Note: the PDK is modified. The flow below ran on IHP SG13G2 with a modified .lib file, in which the cells' delays, pin capacitances and power were randomly rescaled. The results are therefore not those of the original IHP SG13G2. The other PDK files (.lef, .gds, wire RC) are unchanged.

==> src/rtl/audio_align_pkg.sv <==
// audio_align_pkg: shared FSM state encoding and counter limits for the sample aligner
package audio_align_pkg;
  typedef enum logic [1:0] {SYNC = 2'd0, ARM = 2'd1, RUN = 2'd2} state_t;
  localparam logic [7:0] OVF_MAX = 8'hFF;
endpackage

==> src/rtl/sample_fifo.sv <==
// sample_fifo: first-word-fall-through FIFO with wrap-bit pointers and synchronous flush
module sample_fifo #(
  parameter int DATA_W = 16,
  parameter int DEPTH  = 8
) (
  input  logic              clk,
  input  logic              rst_n,
  input  logic              wr_en,
  input  logic [DATA_W-1:0] wr_data,
  input  logic              rd_en,
  input  logic              flush,
  output logic [DATA_W-1:0] rd_data,
  output logic              full,
  output logic              empty
);
  localparam int AW = $clog2(DEPTH);
  logic [DATA_W-1:0] mem [DEPTH];
  logic [AW:0] wp, rp;
  logic do_rd, do_wr;
  assign empty   = wp == rp;
  assign full    = (wp[AW] != rp[AW]) && (wp[AW-1:0] == rp[AW-1:0]);
  assign rd_data = mem[rp[AW-1:0]];
  assign do_rd   = rd_en && !empty;
  // a full FIFO may still accept a write when its head leaves in the same cycle
  assign do_wr   = wr_en && (!full || do_rd);
  always_ff @(posedge clk or negedge rst_n)
    if (!rst_n) begin
      wp <= '0;
      rp <= '0;
    end else if (flush) begin
      wp <= '0;
      rp <= '0;
    end else begin
      wp <= wp + (AW+1)'(do_wr);
      rp <= rp + (AW+1)'(do_rd);
    end
  always_ff @(posedge clk)
    if (do_wr && !flush) mem[wp[AW-1:0]] <= wr_data;
endmodule

==> src/rtl/dual_sample_aligner.sv <==
// dual_sample_aligner: pairs skewed ref/mic sample streams into aligned valid/ready pairs
module dual_sample_aligner
  import audio_align_pkg::*;
#(
  parameter int DATA_W   = 16,
  parameter int DEPTH    = 8,
  parameter int SKEW_MAX = 64
) (
  input  logic              clk,
  input  logic              rst_n,
  input  logic [DATA_W-1:0] ref_data,
  input  logic              ref_wren,
  input  logic [DATA_W-1:0] mic_data,
  input  logic              mic_wren,
  input  logic              pair_ready,
  output logic              pair_valid,
  output logic [DATA_W-1:0] pair_ref,
  output logic [DATA_W-1:0] pair_mic,
  output logic              locked,
  output logic [7:0]        ovf_cnt
);
  localparam int SW = $clog2(SKEW_MAX);
  state_t state, state_n;
  logic [SW-1:0] skew_cnt;
  logic act, in_sync, in_arm, ref_we, mic_we, timeout, ovf, flush, pop;
  logic ref_full, ref_empty, mic_full, mic_empty;
  logic [DATA_W-1:0] ref_head, mic_head;
  sample_fifo #(.DATA_W(DATA_W), .DEPTH(DEPTH)) u_ref (
    .clk(clk), .rst_n(rst_n), .wr_en(ref_we), .wr_data(ref_data), .rd_en(pop),
    .flush(flush), .rd_data(ref_head), .full(ref_full), .empty(ref_empty));
  sample_fifo #(.DATA_W(DATA_W), .DEPTH(DEPTH)) u_mic (
    .clk(clk), .rst_n(rst_n), .wr_en(mic_we), .wr_data(mic_data), .rd_en(pop),
    .flush(flush), .rd_data(mic_head), .full(mic_full), .empty(mic_empty));
  assign locked = state == RUN;
  assign pop    = !ref_empty && !mic_empty && (!pair_valid || pair_ready);
  // act stays low for the first edge after reset release so strobes there are ignored
  always_comb begin
    in_sync = state == SYNC;
    in_arm  = state == ARM;
    ref_we  = act && ref_wren;
    mic_we  = act && mic_wren && (!in_sync || ref_wren);
    timeout = in_arm && !mic_we && skew_cnt == SW'(SKEW_MAX-1);
    ovf     = !in_sync && !pop && ((ref_we && ref_full) || (mic_we && mic_full));
    flush   = ovf || timeout;
    state_n = flush ? SYNC :
              in_sync ? (ref_we ? (mic_we ? RUN : ARM) : SYNC) :
              (in_arm && mic_we) ? RUN : state;
  end
  always_ff @(posedge clk or negedge rst_n)
    if (!rst_n) begin
      act        <= 1'b0;
      state      <= SYNC;
      skew_cnt   <= '0;
      ovf_cnt    <= '0;
      pair_valid <= 1'b0;
      pair_ref   <= '0;
      pair_mic   <= '0;
    end else begin
      act      <= 1'b1;
      state    <= state_n;
      skew_cnt <= in_arm ? skew_cnt + 1'b1 : '0;
      ovf_cnt  <= (ovf && ovf_cnt != OVF_MAX) ? ovf_cnt + 8'd1 : ovf_cnt;
      if (pop) begin
        pair_valid <= 1'b1;
        pair_ref   <= ref_head;
        pair_mic   <= mic_head;
      end else if (pair_ready) pair_valid <= 1'b0;
    end
endmodule

==> config.mk <==
export PLATFORM = ihp-sg13g2
export DESIGN_NAME = dual_sample_aligner
export DESIGN_NICKNAME = d
export VERILOG_FILES = /design/src/rtl/audio_align_pkg.sv /design/src/rtl/sample_fifo.sv /design/src/rtl/dual_sample_aligner.sv
export SDC_FILE = /design/constraint.sdc
export NUM_CORES = 1
export LEC_CHECK = 0
export BUFFER_PORTS_ARGS = -buffer_cell sg13g2_buf_2
export CAP_MARGIN = 20
export CORE_AREA = 25 25 285 288
export DETAILED_ROUTE_END_ITERATION = 6
export DIE_AREA = 0 0 310 313
export GPL_TIMING_DRIVEN = 0
export LIB_FILES = /design/modified/sg13g2_stdcell_typ_1p20V_25C.lib
export REMOVE_ABC_BUFFERS = 1
export SLEW_MARGIN = 20
export SYNTH_ARGS = -nofsm -noshare
export SYNTH_HDL_FRONTEND = slang
export SYNTH_SLANG_ARGS = --single-unit
==> constraint.sdc <==
create_clock -name clk -period 4.1 [get_ports clk]
set_clock_uncertainty 0.15 [all_clocks]
set_input_delay 0.82 -clock clk [delete_from_list [all_inputs] [get_ports clk]]
set_output_delay 0.82 -clock clk [all_outputs]
set_load 0.01 [all_outputs]
==> ihp-sg13g2_excerpts/config.mk <==
# From ihp-sg13g2/config.mk (excerpt)
# A value set with ?= is a default, which the design's own settings replace.
export DONT_USE_CELLS += \
sg13g2_lgcp_1 \
sg13g2_sighold \
sg13g2_slgcp_1 \
sg13g2_dfrbp_2
export IO_PLACER_V ?= Metal2
export IO_PLACER_H ?= Metal3
export MIN_ROUTING_LAYER    ?= Metal2
export MAX_ROUTING_LAYER    ?= Metal5
==> ihp-sg13g2_excerpts/tech.lef <==
# From ihp-sg13g2/lef/sg13g2_tech.lef (excerpt)
LAYER Metal2
  TYPE ROUTING ;
  DIRECTION VERTICAL ;
  PITCH 0.48 ;
  WIDTH 0.20 ;
END Metal2
LAYER Metal3
  TYPE ROUTING ;
  DIRECTION HORIZONTAL ;
  PITCH 0.42 ;
  WIDTH 0.20 ;
END Metal3
LAYER Metal4
  TYPE ROUTING ;
  DIRECTION VERTICAL ;
  PITCH 0.48 ;
  WIDTH 0.20 ;
END Metal4
LAYER Metal5
  TYPE ROUTING ;
  DIRECTION HORIZONTAL ;
  PITCH 0.42 ;
  WIDTH 0.20 ;
END Metal5
# From ihp-sg13g2/lef/sg13g2_stdcell.lef (excerpt)
SITE CoreSite
  CLASS CORE ;
  SIZE 0.48 BY 3.78 ;
END CoreSite
==> ihp-sg13g2_excerpts/setRC.tcl <==
# From ihp-sg13g2/setRC.tcl (excerpt)
# Resistance in kohm and capacitance in pF, per um of wire. Final timing uses extracted values instead.
set_layer_rc -layer Metal2 -resistance 2.53519E-03 -capacitance 1.69121E-04
set_layer_rc -layer Metal3 -resistance 1.54329E-03 -capacitance 1.82832E-04
set_layer_rc -layer Metal4 -resistance 6.31424E-04 -capacitance 1.66454E-04
set_layer_rc -layer Metal5 -resistance 6.84051E-04 -capacitance 8.57431E-05
set_wire_rc -signal -resistance 2.07259E-03 -capacitance 1.73072E-04
set_wire_rc -clock -resistance 2.48603E-03 -capacitance 1.44812E-04
==> ihp-sg13g2_excerpts/modified/cells.lib <==
/* Modified .lib (not the original IHP SG13G2 values) */
/* An excerpt, not the whole library; the values are the modified ones that the flow read. It holds,
   for a selection of cell families, the type with the most instances after synthesis of run 1. Some
   cells of the worst setup path after synthesis of run 1 are included. Delay tables are given for
   some arcs of that path, cut to the rows and columns near its slews and loads. Of an arc's
   conditions, only those that set its delay on the path are kept. The other tables are samples, cut
   to their first index points. Other cells, attributes and tables are omitted. */
/* /design/modified/sg13g2_stdcell_typ_1p20V_25C.lib (modified) */
library (sg13g2_stdcell_typ_1p20V_25C) {
  delay_model : table_lookup;
  capacitive_load_unit (1,pf);
  leakage_power_unit : "1pW";
  time_unit : "1ns";
  voltage_unit : "1V";
  nom_voltage : 1.2;
  power_lut_template (POWER_7x7ds1) {
    variable_1 : input_transition_time;
    variable_2 : total_output_net_capacitance;
  }
  lu_table_template (TIMING_DELAY_7x7ds1) {
    variable_1 : input_net_transition;
    variable_2 : total_output_net_capacitance;
  }
  power_lut_template (passive_POWER_7x1ds1) {
    variable_1 : input_transition_time;
  }
  cell (sg13g2_a21oi_1) {
    area : 9.072;
    cell_leakage_power : 50.3699;
    pin (Y) {
      direction : "output";
      function : "!((A1*A2)+B1)";
      max_capacitance : 0.3;
      internal_power () {
        related_pin : "B1";
        rise_power (POWER_7x7ds1) {
          index_1 ("0.0186, 0.0966, 0.174");
          index_2 ("0.001, 0.0234");
          values ( \
            "0.0040127, 0.00481332", \
            "0.00390634, 0.00436802", \
            "0.00418189, 0.00423105" \
          );
        }
      }
    }
    pin (A1) {
      direction : "input";
      capacitance : 0.00310434;
    }
    pin (A2) {
      direction : "input";
      capacitance : 0.00314097;
    }
    pin (B1) {
      direction : "input";
      capacitance : 0.00296464;
    }
  }
  cell (sg13g2_a22oi_1) {
    area : 10.8486;
    pin (Y) {
      direction : "output";
      function : "!((A1*A2)+(B1*B2))";
      max_capacitance : 0.3;
      timing () {
        related_pin : "B1";
        timing_sense : negative_unate;
        timing_type : combinational;
        when : "(A1 * !A2)";
        cell_fall (TIMING_DELAY_7x7ds1) {
          index_1 ("0.0966, 0.174, 0.3294");
          index_2 ("0.001, 0.0234");
          values ( \
            "0.0924049, 0.241081", \
            "0.114664, 0.285926", \
            "0.144773, 0.359409" \
          );
        }
      }
    }
    pin (A1) {
      direction : "input";
      capacitance : 0.00319672;
    }
    pin (A2) {
      direction : "input";
      capacitance : 0.00318856;
    }
    pin (B1) {
      direction : "input";
      capacitance : 0.00312901;
    }
    pin (B2) {
      direction : "input";
      capacitance : 0.00310585;
    }
  }
  cell (sg13g2_and2_1) {
    area : 9.072;
    cell_leakage_power : 55.044;
    pin (X) {
      direction : "output";
      function : "(A*B)";
      max_capacitance : 0.3;
      timing () {
        related_pin : "A";
        timing_sense : positive_unate;
        timing_type : combinational;
        cell_rise (TIMING_DELAY_7x7ds1) {
          index_1 ("0.0186, 0.0966");
          index_2 ("0.001, 0.0234, 0.039");
          values ( \
            "0.110717, 0.225587, 0.298571", \
            "0.164474, 0.280969, 0.353826" \
          );
        }
      }
    }
    pin (A) {
      direction : "input";
      capacitance : 0.00294937;
    }
    pin (B) {
      direction : "input";
      capacitance : 0.0029419;
    }
  }
  cell (sg13g2_buf_1) {
    area : 7.2576;
    cell_leakage_power : 47.4363;
    pin (X) {
      direction : "output";
      function : "A";
      max_capacitance : 0.3;
    }
    pin (A) {
      direction : "input";
      capacitance : 0.00289714;
    }
  }
  cell (sg13g2_buf_2) {
    area : 9.072;
    pin (X) {
      direction : "output";
      function : "A";
      max_capacitance : 0.6;
      timing () {
        related_pin : "A";
        timing_sense : positive_unate;
        timing_type : combinational;
        cell_rise (TIMING_DELAY_7x7ds1) {
          index_1 ("0.6408, 1.263");
          index_2 ("0.001, 0.0468, 0.078");
          values ( \
            "0.309443, 0.443133, 0.508767", \
            "0.409779, 0.567431, 0.634346" \
          );
        }
      }
    }
    pin (A) {
      direction : "input";
      capacitance : 0.00335265;
    }
  }
  cell (sg13g2_dfrbpq_1) {
    area : 48.9888;
    cell_leakage_power : 245.048;
    pin (Q) {
      direction : "output";
      function : "IQ";
      max_capacitance : 0.3;
      timing () {
        related_pin : "CLK";
        timing_sense : non_unate;
        timing_type : rising_edge;
        cell_rise (TIMING_DELAY_7x7ds1) {
          index_1 ("0.0186, 0.0966");
          index_2 ("0.001, 0.0234");
          values ( \
            "0.182885, 0.259221", \
            "0.226843, 0.303851" \
          );
        }
      }
    }
    pin (CLK) {
      direction : "input";
      capacitance : 0.00274198;
      internal_power () {
        rise_power (passive_POWER_7x1ds1) {
          index_1 ("0.0186, 0.0966");
          values ( \
            "0.0163493, 0.0157775" \
          );
        }
      }
    }
    pin (D) {
      direction : "input";
      capacitance : 0.00140542;
    }
    pin (RESET_B) {
      direction : "input";
      capacitance : 0.00503579;
    }
    ff (IQ,IQN) {
      clear : "RESET_B'";
      clocked_on : "CLK";
      next_state : "D";
    }
  }
  cell (sg13g2_inv_1) {
    area : 5.4432;
    cell_leakage_power : 33.3917;
    pin (Y) {
      direction : "output";
      function : "!(A)";
      max_capacitance : 0.3;
      timing () {
        related_pin : "A";
        timing_sense : negative_unate;
        timing_type : combinational;
        cell_rise (TIMING_DELAY_7x7ds1) {
          index_1 ("0.0186, 0.0966, 0.174");
          index_2 ("0.001, 0.0234");
          values ( \
            "0.0242663, 0.100178", \
            "0.0470034, 0.150307", \
            "0.058362, 0.190015" \
          );
        }
      }
    }
    pin (A) {
      direction : "input";
      capacitance : 0.00375636;
    }
  }
  cell (sg13g2_mux2_1) {
    area : 18.144;
    cell_leakage_power : 123.169;
    pin (X) {
      direction : "output";
      function : "(!S*A0)+(S*A1)";
      max_capacitance : 0.3;
      timing () {
        related_pin : "S";
        timing_sense : negative_unate;
        timing_type : combinational;
        when : "(A0 * !A1)";
        cell_fall (TIMING_DELAY_7x7ds1) {
          index_1 ("0.0966, 0.174, 0.3294");
          index_2 ("0.001, 0.0234, 0.039");
          values ( \
            "0.268308, 0.371275, 0.427824", \
            "0.301495, 0.404279, 0.46106", \
            "0.3491, 0.45203, 0.508655" \
          );
        }
      }
      internal_power () {
        related_pin : "S";
        rise_power (POWER_7x7ds1) {
          index_1 ("0.0186, 0.0966, 0.174");
          index_2 ("0.001, 0.0234, 0.039");
          values ( \
            "0.00989368, 0.0103085, 0.0103385", \
            "0.00979412, 0.0101879, 0.0102516", \
            "0.00976011, 0.0100768, 0.0101439" \
          );
        }
      }
    }
    pin (A0) {
      direction : "input";
      capacitance : 0.00311422;
    }
    pin (A1) {
      direction : "input";
      capacitance : 0.00323076;
    }
    pin (S) {
      direction : "input";
      capacitance : 0.00565635;
    }
  }
  cell (sg13g2_nand2_1) {
    area : 7.2576;
    cell_leakage_power : 52.8096;
    pin (Y) {
      direction : "output";
      function : "!(A*B)";
      max_capacitance : 0.3;
      timing () {
        related_pin : "B";
        timing_sense : negative_unate;
        timing_type : combinational;
        cell_fall (TIMING_DELAY_7x7ds1) {
          index_1 ("0.0186, 0.0966, 0.174");
          index_2 ("0.001, 0.0234, 0.039");
          values ( \
            "0.0511889, 0.187136, 0.280114", \
            "0.0871538, 0.240988, 0.335111", \
            "0.107998, 0.286684, 0.385443" \
          );
        }
      }
    }
    pin (A) {
      direction : "input";
      capacitance : 0.00288593;
    }
    pin (B) {
      direction : "input";
      capacitance : 0.00297812;
    }
  }
  cell (sg13g2_nor2_1) {
    area : 7.2576;
    cell_leakage_power : 67.9973;
    pin (Y) {
      direction : "output";
      function : "!(A+B)";
      max_capacitance : 0.3;
    }
    pin (A) {
      direction : "input";
      capacitance : 0.00383126;
    }
    pin (B) {
      direction : "input";
      capacitance : 0.00367802;
    }
  }
  cell (sg13g2_nor3_1) {
    area : 9.072;
    pin (Y) {
      direction : "output";
      function : "!(A+B+C)";
      max_capacitance : 0.3;
      timing () {
        related_pin : "B";
        timing_sense : negative_unate;
        timing_type : combinational;
        cell_rise (TIMING_DELAY_7x7ds1) {
          index_1 ("0.0966, 0.174, 0.3294");
          index_2 ("0.001, 0.0234");
          values ( \
            "0.164986, 0.511109", \
            "0.192243, 0.555977", \
            "0.228184, 0.641636" \
          );
        }
      }
    }
    pin (A) {
      direction : "input";
      capacitance : 0.00379383;
    }
    pin (B) {
      direction : "input";
      capacitance : 0.00380805;
    }
    pin (C) {
      direction : "input";
      capacitance : 0.00365244;
    }
  }
  cell (sg13g2_nor4_2) {
    area : 21.7728;
    pin (Y) {
      direction : "output";
      function : "!(A+B+C+D)";
      max_capacitance : 0.6;
      timing () {
        related_pin : "C";
        timing_sense : negative_unate;
        timing_type : combinational;
        cell_rise (TIMING_DELAY_7x7ds1) {
          index_1 ("0.174, 0.3294");
          index_2 ("0.001, 0.0468");
          values ( \
            "0.224147, 0.712928", \
            "0.263181, 0.797084" \
          );
        }
      }
    }
    pin (A) {
      direction : "input";
      capacitance : 0.00725619;
    }
    pin (B) {
      direction : "input";
      capacitance : 0.00720362;
    }
    pin (C) {
      direction : "input";
      capacitance : 0.0071468;
    }
    pin (D) {
      direction : "input";
      capacitance : 0.0069728;
    }
  }
  cell (sg13g2_o21ai_1) {
    area : 9.072;
    cell_leakage_power : 70.9184;
    pin (Y) {
      direction : "output";
      function : "!((A1+A2)*B1)";
      max_capacitance : 0.3;
      timing () {
        related_pin : "A1";
        timing_sense : negative_unate;
        timing_type : combinational;
        cell_rise (TIMING_DELAY_7x7ds1) {
          index_1 ("0.0186, 0.0966");
          index_2 ("0.001, 0.0234, 0.039");
          values ( \
            "0.122988, 0.411474, 0.609011", \
            "0.175441, 0.471099, 0.669156" \
          );
        }
      }
    }
    pin (A1) {
      direction : "input";
      capacitance : 0.00333783;
    }
    pin (A2) {
      direction : "input";
      capacitance : 0.00330719;
    }
    pin (B1) {
      direction : "input";
      capacitance : 0.00317753;
    }
  }
  cell (sg13g2_or4_1) {
    area : 14.5152;
    cell_leakage_power : 91.8407;
    pin (X) {
      direction : "output";
      function : "(A+B+C+D)";
      max_capacitance : 0.3;
      timing () {
        related_pin : "A";
        timing_sense : positive_unate;
        timing_type : combinational;
        cell_rise (TIMING_DELAY_7x7ds1) {
          index_1 ("0.0186, 0.0966, 0.174");
          index_2 ("0.001, 0.0234");
          values ( \
            "0.0803845, 0.163257", \
            "0.13165, 0.21434", \
            "0.167075, 0.251235" \
          );
        }
      }
    }
    pin (A) {
      direction : "input";
      capacitance : 0.00230319;
    }
    pin (B) {
      direction : "input";
      capacitance : 0.00222246;
    }
    pin (C) {
      direction : "input";
      capacitance : 0.00219331;
    }
    pin (D) {
      direction : "input";
      capacitance : 0.00212024;
    }
  }
  cell (sg13g2_tiehi) {
    area : 7.2576;
    cell_leakage_power : 45.2916;
    pin (L_HI) {
      direction : "output";
      function : "1";
    }
  }
  cell (sg13g2_xnor2_1) {
    area : 14.5152;
    cell_leakage_power : 159.709;
    pin (Y) {
      direction : "output";
      function : "!(A^B)";
      max_capacitance : 0.3;
      timing () {
        related_pin : "A";
        timing_sense : non_unate;
        timing_type : combinational;
        cell_rise (TIMING_DELAY_7x7ds1) {
          index_1 ("0.0186, 0.0966, 0.174");
          index_2 ("0.001, 0.0234, 0.039");
          values ( \
            "0.101177, 0.346732, 0.514005", \
            "0.152404, 0.406564, 0.574515", \
            "0.184228, 0.458243, 0.627644" \
          );
        }
      }
    }
    pin (A) {
      direction : "input";
      capacitance : 0.00489096;
    }
    pin (B) {
      direction : "input";
      capacitance : 0.00442683;
    }
  }
}
(results with the modified .lib)
## After elaboration in Yosys (flattened, before gate mapping)

Memories as Yosys holds them, arrays and structs flattened. A register that Yosys moved wholly into a read port is not among the register bits.
Cells that the tools add are included.

| word-level totals | value |
|---|---|
| memories kept | 2 |
| register bits | 34 |
| logic and storage cells | 84 |
| bits in writable memories | 256 |
| bits of input ports | 37 |

| operators by class | value |
|---|---|
| equality and inequality tests | 10 |
| mux-type cells | 16 |
| reduce and logical (&&, ||, !) cells | 41 |
| add/subtract/negate cells | 6 |

Memories:

| memory | words | width | rd ports | clocked after Yosys merged registers in | write ports | line | RTL |
|---|---|---|---|---|---|---|---|
| u_mic.mem | 8 | 16 | 1 | 1 | 1 | sample_fifo.sv:17 | `logic [DATA_W-1:0] mem [DEPTH];` |
| u_ref.mem | 8 | 16 | 1 | 1 | 1 | sample_fifo.sv:17 |  |

Operators by type and width:

| cell | count |
|---|---|
| logical AND 1 bit | 21 |
| adder 4 x 1 -> 4 bit | 4 |
| 2-to-1 mux 4 bit | 4 |
| logical NOT 1 bit | 11 |
| 2-to-1 mux 2 bit | 5 |
| adder 8 x 1 -> 8 bit, second input constant | 1 |
| equality test 4 bit | 2 |
| != test 8 bit, second input constant | 1 |
| adder 6 x 1 -> 6 bit, second input constant | 1 |
| equality test 3 bit | 2 |
| equality test 6 bit, second input constant | 1 |
| logical OR 1 bit | 6 |
| 2-to-1 mux 1 bit | 6 |
| 2-to-1 mux 6 bit | 1 |
| nonzero test 3 bit | 1 |
| equality test 2 x 1 -> 1 bit, second input constant | 1 |
| equality test 2 bit, second input constant | 1 |
| logical NOT 2 bit | 1 |
| != test 1 bit | 2 |
| nonzero test 2 bit | 1 |

## Longest topological paths before layout

Gate-level depths: netlist of run 1.

| logic depth | value |
|---|---|
| word-level depth | 12 |
| mapped depth | 12 |
| mapped depth without buffers | 6 |

## Hierarchy

A second synthesis of run 1 with hierarchy kept.

| unflattened totals | value |
|---|---|
| cell total of the unflattened synthesis | 994 |
| area total of the unflattened synthesis | 27003.7 um^2 |

By module, submodules not included:

| module | cells each | area each (um^2) | instances |
|---|---|---|---|
| sample_fifo at u_mic | 422 | 11735.5 | 1 |
| sample_fifo at u_ref | 421 | 11572.2 | 1 |
| dual_sample_aligner | 151 | 3695.9 | 1 |

## Least setup slack after synthesis of run 1

OpenSTA, ideal clock, no wires.

| timing path | value |
|---|---|
| path type | in2reg |
| start | input port mic_wren |
| end | memory u_mic.mem[0][10] |
| stages | 7 |
| arrival | 3094 ps |
| buffers on the path | 2 |
| path slack | 704 ps |
| library setup time | 152 ps |
| cells stage by stage | nand2_1 > nor3_1 > a22oi_1 > buf_1 > nor4_2 > buf_2 > mux2_1 |

| between the ends | value |
|---|---|
| word-level cells in the longest chain between the ends | 10 |

RTL lines:

| element | line | RTL |
|---|---|---|
| start: declaration | dual_sample_aligner.sv:14 | `input logic mic_wren,` |
| logical AND 1 bit (*) (2 in series) | dual_sample_aligner.sv:41 | `mic_we = act && mic_wren && (!in_sync \|\| ref_wren);` |
| logical AND 1 bit / logical NOT 1 bit (equally long branches) | dual_sample_aligner.sv:43, dual_sample_aligner.sv:42 |  |
| logical OR 1 bit / logical AND 1 bit (equally long branches) | dual_sample_aligner.sv:43, dual_sample_aligner.sv:42 |  |
| logical AND 1 bit, on equally long branches | dual_sample_aligner.sv:43, dual_sample_aligner.sv:42 |  |
| logical OR 1 bit | dual_sample_aligner.sv:44 | `flush = ovf \|\| timeout;` |
| logical NOT 1 bit | sample_fifo.sv:38 | `if (do_wr && !flush) mem[wp[AW-1:0]] <= wr_data;` |
| logical AND 1 bit (*) | sample_fifo.sv:38 |  |
| 2-to-1 mux 1 bit (*) | sample_fifo.sv:38 |  |
| 2-to-1 mux 1 bit (not written as such) (*) | sample_fifo.sv:38 |  |
| end: declaration | sample_fifo.sv:17 |  |

Mark *: on every way between the ends. The rest lies on a longest branch, timed or not.

## Worst setup path in the final report of run 1

| timing path | value |
|---|---|
| start | register u_mic.rp[0] |
| end | memory u_mic.mem[3][13] |

| between the ends | value |
|---|---|
| word-level cells in the longest chain between the ends | 12 |

RTL lines:

| element | line | RTL |
|---|---|---|
| start: declaration | sample_fifo.sv:18 | `logic [AW:0] wp, rp;` |
| start signal: assignment | sample_fifo.sv:35 | `rp <= rp + (AW+1)'(do_rd);` |
| equality test 4 bit | sample_fifo.sv:20 | `assign empty = wp == rp;` |
| logical NOT 1 bit | sample_fifo.sv:23, dual_sample_aligner.sv:35 |  |
| logical AND 1 bit (2 in series) | dual_sample_aligner.sv:35 | `assign pop = !ref_empty && !mic_empty && (!pair_valid \|\| pair_ready);` |
| logical NOT 1 bit | dual_sample_aligner.sv:43 | `ovf = !in_sync && !pop && ((ref_we && ref_full) \|\| (mic_we && mic_full));` |
| logical AND 1 bit (2 in series) | dual_sample_aligner.sv:43 |  |
| logical OR 1 bit | dual_sample_aligner.sv:44 |  |
| logical NOT 1 bit | sample_fifo.sv:38 |  |
| logical AND 1 bit (*) | sample_fifo.sv:38 |  |
| 2-to-1 mux 1 bit (*) | sample_fifo.sv:38 |  |
| 2-to-1 mux 1 bit (not written as such) (*) | sample_fifo.sv:38 |  |

Marked as above.

## Use of the excerpt's cells after synthesis of run 1

Cells by type:

| cell | count | total area (um^2) |
|---|---|---|
| dfrbpq_1 | 322 | 15774.4 |
| mux2_1 | 257 | 4663.0 |
| a21oi_1 | 69 | 626.0 |
| nor2_1 | 66 | 479.0 |
| buf_1 | 63 | 457.2 |
| xnor2_1 | 23 | 333.8 |
| buf_2 | 18 | 163.3 |
| nand2_1 | 11 | 79.8 |
| nor4_2 | 10 | 217.7 |
| inv_1 | 7 | 38.1 |
| nor3_1 | 5 | 45.4 |
| or4_1 | 4 | 58.1 |
| and2_1 | 4 | 36.3 |
| a22oi_1 | 3 | 32.5 |
| o21ai_1 | 2 | 18.1 |
| tiehi | 1 | 7.3 |
| types not in the excerpt (12) | 160 | 3607.0 |
| total | 1025 | 26637.1 |

## Cell delays on the worst setup path before layout of run 1

OpenSTA, ideal clock, no wires.

| launch | value |
|---|---|
| path type | in2reg |
| input arrival | 0.8200 ns |

Arc by arc:

| cell | pins | transitions | slew at the input (ns) | fanout | load (pF) | cell delay (ns) |
|---|---|---|---|---|---|---|
| nand2_1 | B to Y | rise to fall | 0.0000 | 4 | 0.0141 | 0.1196 |
| nor3_1 | B to Y | fall to rise | 0.1379 | 1 | 0.0033 | 0.2156 |
| a22oi_1 | B1 to Y | rise to fall | 0.1590 | 2 | 0.0067 | 0.1527 |
| buf_1 | A to X | fall to fall | 0.1140 | 10 | 0.0567 | 0.3408 |
| nor4_2 | C to Y | fall to rise | 0.2768 | 7 | 0.0377 | 0.6651 |
| buf_2 | A to X | rise to rise | 0.6549 | 10 | 0.0571 | 0.4676 |
| mux2_1 | S to X | rise to fall | 0.2057 | 1 | 0.0014 | 0.3131 |

| end of the path | value |
|---|---|
| arrival | 3.0944 ns |
| data required time | 3.7982 ns |
| path slack | 0.7038 ns |

(results with the modified .lib)
==> results of run 1 <==
through the flow:
stage,TNS (ns),util
global route,-0.0002527,0.4721
floorplan,-1244.93,-
global placement,-2453.75,0.4179
detailed placement,-636.83,0.4283
finish,0,0.4721
CTS,0,0.4707
worst min-delay path: cells and delay by family, from the launching register on:
family,cells,cell delay (ns)
flops,1,0.23
compound gates,2,0.12
cells in the final DEF, fill, tap and decap left out:
cell,netlist,final
sg13g2_xor2_1,11,11
sg13g2_nor4_2,10,10
sg13g2_mux2_1,257,257
sg13g2_inv_1,7,7
sg13g2_or4_1,4,4
sg13g2_nand3_1,5,5
sg13g2_tiehi,1,257
sg13g2_and4_1,3,3
sg13g2_nand2_1,11,11
sg13g2_a21oi_1,69,69
sg13g2_nand2b_1,5,5
sg13g2_and3_1,3,2
sg13g2_nor2b_1,39,38
sg13g2_buf_2,18,105
sg13g2_and3_2,0,1
sg13g2_dfrbpq_1,322,317
sg13g2_a21o_1,2,2
sg13g2_buf_1,63,63
sg13g2_buf_4,5,7
sg13g2_nor3_1,5,5
sg13g2_nor2b_2,0,1
sg13g2_buf_8,11,28
sg13g2_buf_16,0,48
sg13g2_nor2_1,66,66
sg13g2_a22oi_1,3,3
sg13g2_xnor2_1,23,23
sg13g2_or2_1,3,3
sg13g2_o21ai_1,2,2
sg13g2_mux4_1,64,64
sg13g2_and2_1,4,4
sg13g2_nand4_1,9,9
sg13g2_dfrbpq_2,0,5
sg13g2_inv_4,0,1
state kept, by name, indices dropped and copies added, names as in the netlist:
signal and cells:
act 1, ovf_cnt 8, pair_mic 16, pair_ref 16
pair_valid 1, skew_cnt 6, state 2, u_mic.mem 128
u_mic.rp 4, u_mic.wp 4, u_ref.mem 128, u_ref.rp 4
u_ref.wp 4
cells by family (layout without fill, tap and decap cells):
logic type | after synthesis | after routing | synth area share
xor+xnor | 34 | 34 | 0.01853
flops | 322 | 322 | 0.5922
simple gates | 167 | 167 | 0.05885
other cells | 1 | 257 | 0.0002725
compound gates | 76 | 76 | 0.02636
buf+inv | 104 | 259 | 0.03719
mux | 321 | 321 | 0.2666
where the power goes:
part / total, mW / switching [mW] / internal (mW)
registers: 9.99 / 0.593 / 9.40
logic: 4.10 / 1.52 / 2.57
clock network: 2.92 / 1.03 / 1.89
per-layer routing:
metal	up-vias	GRT usage	routed length [um]
Metal1	4551	-	-
Metal3	45	0.1041	21410
Metal5	-	0	7
Metal2	3909	0.1562	25820
Metal4	2	0.0001314	302
cell type report:
| type | count | area share |
|---|---|---|
| Clock buffer | 57 | 0.07487 |
| Clock inverter | 1 | 0.0003411 |
| Inverter | 7 | 0.001194 |
| Multi-Input combinational cell | 598 | 0.3092 |
| Sequential cell | 322 | 0.4945 |
| Tie cell | 257 | 0.05844 |
| Timing Repair Buffer | 194 | 0.06140 |
worst max-delay path by stage:
stage	to	startpoint
global route	u_mic.mem[3][13]$_DFFE_PP_	u_mic.rp[0]$_DFF_PN0_
detailed placement	u_mic.mem[2][9]$_DFFE_PP_	u_mic.rp[2]$_DFF_PN0_
CTS	u_ref.mem[5][6]$_DFFE_PP_	u_mic.rp[2]$_DFF_PN0_
global placement	u_ref.mem[7][8]$_DFFE_PP_	u_ref.rp[2]$_DFF_PN0_
finish	u_mic.mem[3][13]$_DFFE_PP_	u_mic.rp[0]$_DFF_PN0_
floorplan	u_mic.mem[7][0]$_DFFE_PP_	u_mic.rp[2]$_DFF_PN0_
what timing repair did:
action                                  in CTS  in global routing
resized for setup                           88                 11
endpoints found under the setup margin     313                202
setup buffers                               18                  5
pin swaps                                   10                  4
==> insert_results.sql, run 1 <==
INSERT INTO impl_metrics (metric_group, metric, value, unit) VALUES
('status', 'status', 'finished clean', ''),
('cts', 'tritoncts_clock_tree', 'built', ''),
('die', 'initial_core_util', '0.3940', ''),
('synthesis', 'synthCells', '1025', ''),
('pwr', 'power_density', '532.8', 'nW/um^2'),
('cts', 'numCtsBuffers', '50', ''),
('grt', 'grt.total_usage', '0.06379', ''),
('routing', 'drtPass1Iterations', '4', ''),
('synthesis', 'synth_flop_cell', 'sg13g2_dfrbpq_1', ''),
('final_layout', 'multi_input_combinational_cell_area', '9868', 'sq um'),
('grt', 'grt_start_max_net_pins', '9', ''),
('critical_path', 'critical_path.slowest_cell', 'sg13g2_nor4_2', ''),
('critical_path', 'worst_setup_path_start_kind', 'flip-flop', ''),
('final_layout', 'stdcell_count', '1436', ''),
('critical_path', 'crit_cells', '15', ''),
('place', 'detailedPlace.worstSlack', '-3.197', 'ns'),
('critical_path', 'critical_path.max_fanout', '8', ''),
('critical_path', 'ff2ff_path_depth', '15', ''),
('timing', 'timing.hold.ws', '0.2402', 'ns'),
('pwr', 'total_leakage_power', '1806', 'nW'),
('synthesis', 'synthesized_area_per_cell', '25.99', 'sq um'),
('cts', 'ctsRootBufferMaster', 'sg13g2_buf_8', ''),
('cts', 'cts.sink_count', '322', ''),
('final_layout', 'area_growth', '19.81', '%'),
('synthesis', 'synthTopCellsByCount', 'sg13g2_dfrbpq_1, sg13g2_mux2_1, sg13g2_a21oi_1, sg13g2_nor2_1, sg13g2_mux4_1', ''),
('synthesis', 'yosysUniqueCellTypes', '28', ''),
('timing', 'finalHoldViolations', '0', ''),
('critical_path', 'critical_path.cell_chain', 'buf_8, buf_8, xnor2_1, nand4_1, and3_2, buf_8, buf_8, o21ai_1, buf_2, buf_2, buf_4, nor4_2, buf_8, buf_4, mux2_1', ''),
('timing', 'report.final.slew_viol_count', '0', ''),
('final_layout', 'sequential_cell_area', '15780', 'sq um'),
('final_layout', 'diodes', '0', ''),
('place', 'dpl.hpwl', '33530', 'um'),
('timing', 'timing.final.crit_period', '3.925', 'ns'),
('final_layout', 'final_layout_size_suffix_gt1_frac', '0.1435', ''),
('routing', 'detail_route.vias_per_cell', '5.924', ''),
('final_layout', 'finalNetCount', '1467', ''),
('grt', 'grt_pass1_wl', '71660', 'um'),
('final_layout', 'final.fill_count', '3695', ''),
('timing', 'worstMarginPinSlew', '0.7459', 'ns'),
('worst_hold_path', 'holdPathStages', '2', ''),
('die', 'taps', '0', ''),
('routing', 'dr.first_iter.drc_count', '320', ''),
('timing', 'slew_headroom', '0.7025', ''),
('routing', 'post_route_antenna_net_violation_count', '0', ''),
('routing', 'route.vias.total', '8507', ''),
('critical_path', 'critical_path.max_stage_delay', '0.39', 'ns'),
('critical_path', 'crit_buf_inv', '9', ''),
('critical_path', 'r2r_slack', '0.18', 'ns'),
('worst_hold_path', 'worstHoldPathType', 'reg2reg', ''),
('synthesis', 'yosysWarningCount', '1', ''),
('die', 'fp.dieArea', '97030', 'sq um'),
('synthesis', 'synth-seq-cells', '322', ''),
('synthesis', 'yosysSeqAreaShare', '0.5922', ''),
('critical_path', 'crit-reg2reg-launch', 'u_mic.rp[0]$_DFF_PN0_', ''),
('cts', 'worstSkewPairLatency', '0.60', 'ns'),
('routing', 'drt-wirelength-per-cell', '33.11', 'um'),
('grt', 'grt_remaining_overflow', '0', ''),
('die', 'chipWidth', '310', 'um'),
('synthesis', 'post-synth-top-area-cell', 'sg13g2_dfrbpq_1', ''),
('synthesis', 'synth.most_common_cell', 'sg13g2_dfrbpq_1', ''),
('worst_hold_path', 'min_to', 'ovf_cnt[3]$_DFFE_PN0P_', ''),
('die', 'core_region', '67600', 'sq um'),
('run', 'timing.max_cap.violations', '0', ''),
('cts', 'ctsLongestPathBuffers', '3', ''),
('synthesis', 'ys_top_cells_by_area', 'sg13g2_dfrbpq_1, sg13g2_mux2_1, sg13g2_mux4_1, sg13g2_a21oi_1, sg13g2_nor2_1', ''),
('final_layout', 'fin_area', '31920', 'sq um'),
('place', 'placed_cells', '1359', ''),
('synthesis', 'synthesis.area', '26640', 'sq um'),
('routing', 'wl', '47540', 'um'),
('place', 'place_congestion', '0.4701', ''),
('critical_path', 'worstPathRequired', '4.40', 'ns');
Power figures use the tool's default switching activity.
==> run 2, diff against run 1 <==
==> constraint.sdc (replaced) <==
create_clock -name clk -period 4.5 [get_ports clk]
set_clock_uncertainty 0.15 [all_clocks]
set_input_delay 0.9 -clock clk [delete_from_list [all_inputs] [get_ports clk]]
set_output_delay 0.9 -clock clk [all_outputs]
set_load 0.01 [all_outputs]
(results with the modified .lib)
==> run 2 against run 1 <==
Net effect: first-iteration DRC count increased by 2.2%; global-route usage about the same; sequential power decreased by 8.6%; utilization decreased by 0.28 points; critical path depth decreased by 1; final area decreased by 0.59%; via count decreased by 0.56%; combinational power decreased by 11%; cell count decreased by 0.56%; non-clock buffer count decreased by 8; critical path type unchanged; highest routed layer unchanged.
==> insert_results.sql, run 2 (synthesized netlist as in run 1, its figures left out) <==
INSERT INTO impl_metrics (metric_group, metric, value, unit) VALUES
('routing', 'drt-wirelength-per-cell', '33.06', 'um'),
('timing', 'worstMarginPinSlew', '0.7498', 'ns'),
('final_layout', 'mostFrequentLayoutCell', 'sg13g2_dfrbpq_1', ''),
('critical_path', 'ff2ff_path_depth', '14', ''),
('grt', 'grt_antenna_before_repair', '0', ''),
('cts', 'ctsRootBufferMaster', 'sg13g2_buf_8', ''),
('worst_hold_path', 'min_to', 'ovf_cnt[3]$_DFFE_PN0P_', ''),
('place', 'place_congestion', '0.4701', ''),
('grt', 'grt_start_max_net_pins', '9', ''),
('pwr', 'ir_worst_vdd', '6.726', 'mV'),
('routing', 'post_route_antenna_net_violation_count', '0', ''),
('critical_path', 'path_class', 'reg2reg', ''),
('die', 'die_height', '313', 'um'),
('die', 'taps', '0', ''),
('final_layout', 'stdcell_count', '1428', ''),
('timing', 'final_number_of_setup_violating_endpoints', '0', ''),
('die', 'placementRows', '69', ''),
('final_layout', 'postLayoutCoreUtil', '0.4693', ''),
('timing', 'rsz_0062_raised_after_global_routing', 'yes', ''),
('cts', 'path_clk_slew', '0.04', 'ns'),
('critical_path', 'end_kind', 'flip-flop', ''),
('cts', 'worstSkewPairLatency', '0.60', 'ns'),
('run', 'timing.max_cap.violations', '0', ''),
('timing', 'timing.final.crit_share', '0.9526', ''),
('timing', 'max_fclk', '233.3', 'MHz'),
('place', 'placement.io_buffers', '78', ''),
('final_layout', 'final_cell_mix', 'sg13g2_dfrbpq_1, sg13g2_mux2_1, sg13g2_tiehi', ''),
('critical_path', 'r2r_slack', '0.21', 'ns'),
('cts', 'ctsLongestPathBuffers', '3', ''),
('final_layout', 'area_growth', '19.11', '%'),
('routing', 'wl', '47210', 'um'),
('worst_hold_path', 'worstHoldPathType', 'reg2reg', ''),
('place', 'dpl.hpwl', '33530', 'um'),
('grt', 'grt.total_usage', '0.06356', ''),
('timing', 'finalHoldViolations', '0', ''),
('pwr', 'total_leakage_power', '1812', 'nW'),
('final_layout', 'final_layout_size_suffix_gt1_frac', '0.1324', ''),
('grt', 'grt_remaining_overflow', '0', ''),
('final_layout', 'finalNetCount', '1459', ''),
('routing', 'dr.first_iter.drc_count', '327', ''),
('cts', 'cts.hold.buffers_added', '0', ''),
('critical_path', 'crit-reg2reg-launch', 'u_ref.rp[2]$_DFF_PN0_', ''),
('cts', 'htree_levels', '3', ''),
('critical_path', 'startpoint', 'u_ref.rp[2]$_DFF_PN0_', ''),
('timing', 'timing.final.crit_period', '4.287', 'ns'),
('final_layout', 'fin_area', '31730', 'sq um'),
('critical_path', 'worst_setup_path_start_kind', 'flip-flop', ''),
('worst_hold_path', 'worstHoldStart', 'ovf_cnt[3]$_DFFE_PN0P_', ''),
('place', 'placed_cells', '1359', ''),
('critical_path', 'worstPathRequired', '4.79', 'ns'),
('timing', 'slew_headroom', '0.7010', ''),
('die', 'fp.dieArea', '97030', 'sq um'),
('grt', 'number_of_global_route_vias_before_repair', '9449', ''),
('routing', 'post_route_drc_violation_count', '0', ''),
('place', 'postPlaceCellArea', '28950', 'sq um'),
('pwr', 'power_density', '486.3', 'nW/um^2'),
('status', 'status', 'finished clean', ''),
('routing', 'drtPass1Iterations', '4', ''),
('die', 'chipWidth', '310', 'um'),
('critical_path', 'critical_path.max_fanout', '8', ''),
('die', 'top_level_ports', '79', ''),
('die', 'initial_core_util', '0.3940', ''),
('critical_path', 'critical_path_arrival', '4.58', 'ns'),
('routing', 'route.vias.total', '8459', ''),
('cts', 'cts.sink_count', '322', ''),
('cts', 'tritoncts_clock_tree', 'built', ''),
('timing', 'report.final.slew_viol_count', '0', ''),
('worst_hold_path', 'holdPathStages', '2', ''),
('die', 'core_region', '67600', 'sq um'),
('cts', 'numCtsBuffers', '50', ''),
('grt', 'grt_pass1_wl', '71430', 'um'),
('routing', 'detail_route.vias_per_cell', '5.924', ''),
('timing', 'number_of_max_fanout_violations_in_the_final_report', '0', ''),
('critical_path', 'r2r_end', 'u_mic.mem[2][13]$_DFFE_PP_', ''),
('final_layout', 'diodes', '0', '');
[run 2: layout make-up]
cell class / count / area (sq um)
clock buffers: 57 / 2390
clock inverters: 1 / 10.89
fillers: 3716 / 35880
inverters: 7 / 38.10
multi-input cells: 598 / 9868
flip-flops and latches: 322 / 15780
tie cells: 257 / 1865
repair buffers: 186 / 1773
[run 2: how the worst max path moves through the flow]
stage | slack, ns | endpoint | depth (start not counted)
after floorplan | -4.75 | u_mic.mem[7][0]$_DFFE_PP_ | 6
after global placement | -9.62 | u_ref.mem[7][8]$_DFFE_PP_ | 6
after detailed placement | -2.80 | u_mic.mem[2][9]$_DFFE_PP_ | 15
after CTS | 0.005 | u_mic.mem[2][13]$_DFFE_PP_ | 15
after global routing | -0.03 | u_mic.mem[2][2]$_DFFE_PP_ | 15
final | 0.21 | u_mic.mem[2][13]$_DFFE_PP_ | 14
[run 2: repair_timing]
item                                    4_1_cts  5_1_grt
endpoints found under the setup margin      285      222
resized for setup                            63        8
pin swaps                                     7        4
setup buffers                                11        4
[run 2: power by group]
part / internal, mW / switching [mW]
Combinational: 2.30 / 1.34
Clock: 1.72 / 0.934
Sequential: 8.56 / 0.567
Total: 12.6 / 2.85
[run 2: metrics by stage]
stage	worst slack [ns]	TNS, ns	hold WS, ns	total power [mW]
6_report	0.2134	0	0.2402	15.43
5_1_grt	-0.02718	-0.1301	0.2620	15.99
4_1_cts	0.005278	0	0.2464	15.49
3_5_place_dp	-2.797	-514.29	0.2276	12.78
3_3_place_gp	-9.622	-2327.75	0.2225	13.16
2_1_floorplan	-4.755	-1122.60	0.2237	12.09
[run 2: critical path: stages (launching register included)]
cell and delay (ns):
sg13g2_dfrbpq_2 0.41, sg13g2_buf_8 0.28, sg13g2_xnor2_1 0.27, sg13g2_nand4_1 0.18, sg13g2_and3_2 0.33, sg13g2_buf_4 0.24
sg13g2_buf_4 0.24, sg13g2_o21ai_1 0.14, sg13g2_buf_2 0.19, sg13g2_buf_2 0.20, sg13g2_buf_4 0.21, sg13g2_nor4_2 0.43
sg13g2_buf_8 0.28, sg13g2_buf_2 0.25, sg13g2_mux2_1 0.32
[run 2: routing by layer]
metal,share of wire,track usage,vias up,routed length (um)
Metal5,0.0013,0,-,60
Metal4,0.0089,0.0001314,4,419
Metal3,0.45,0.1042,51,21270
Metal2,0.54,0.1551,3869,25460
Metal1,-,-,4535,-
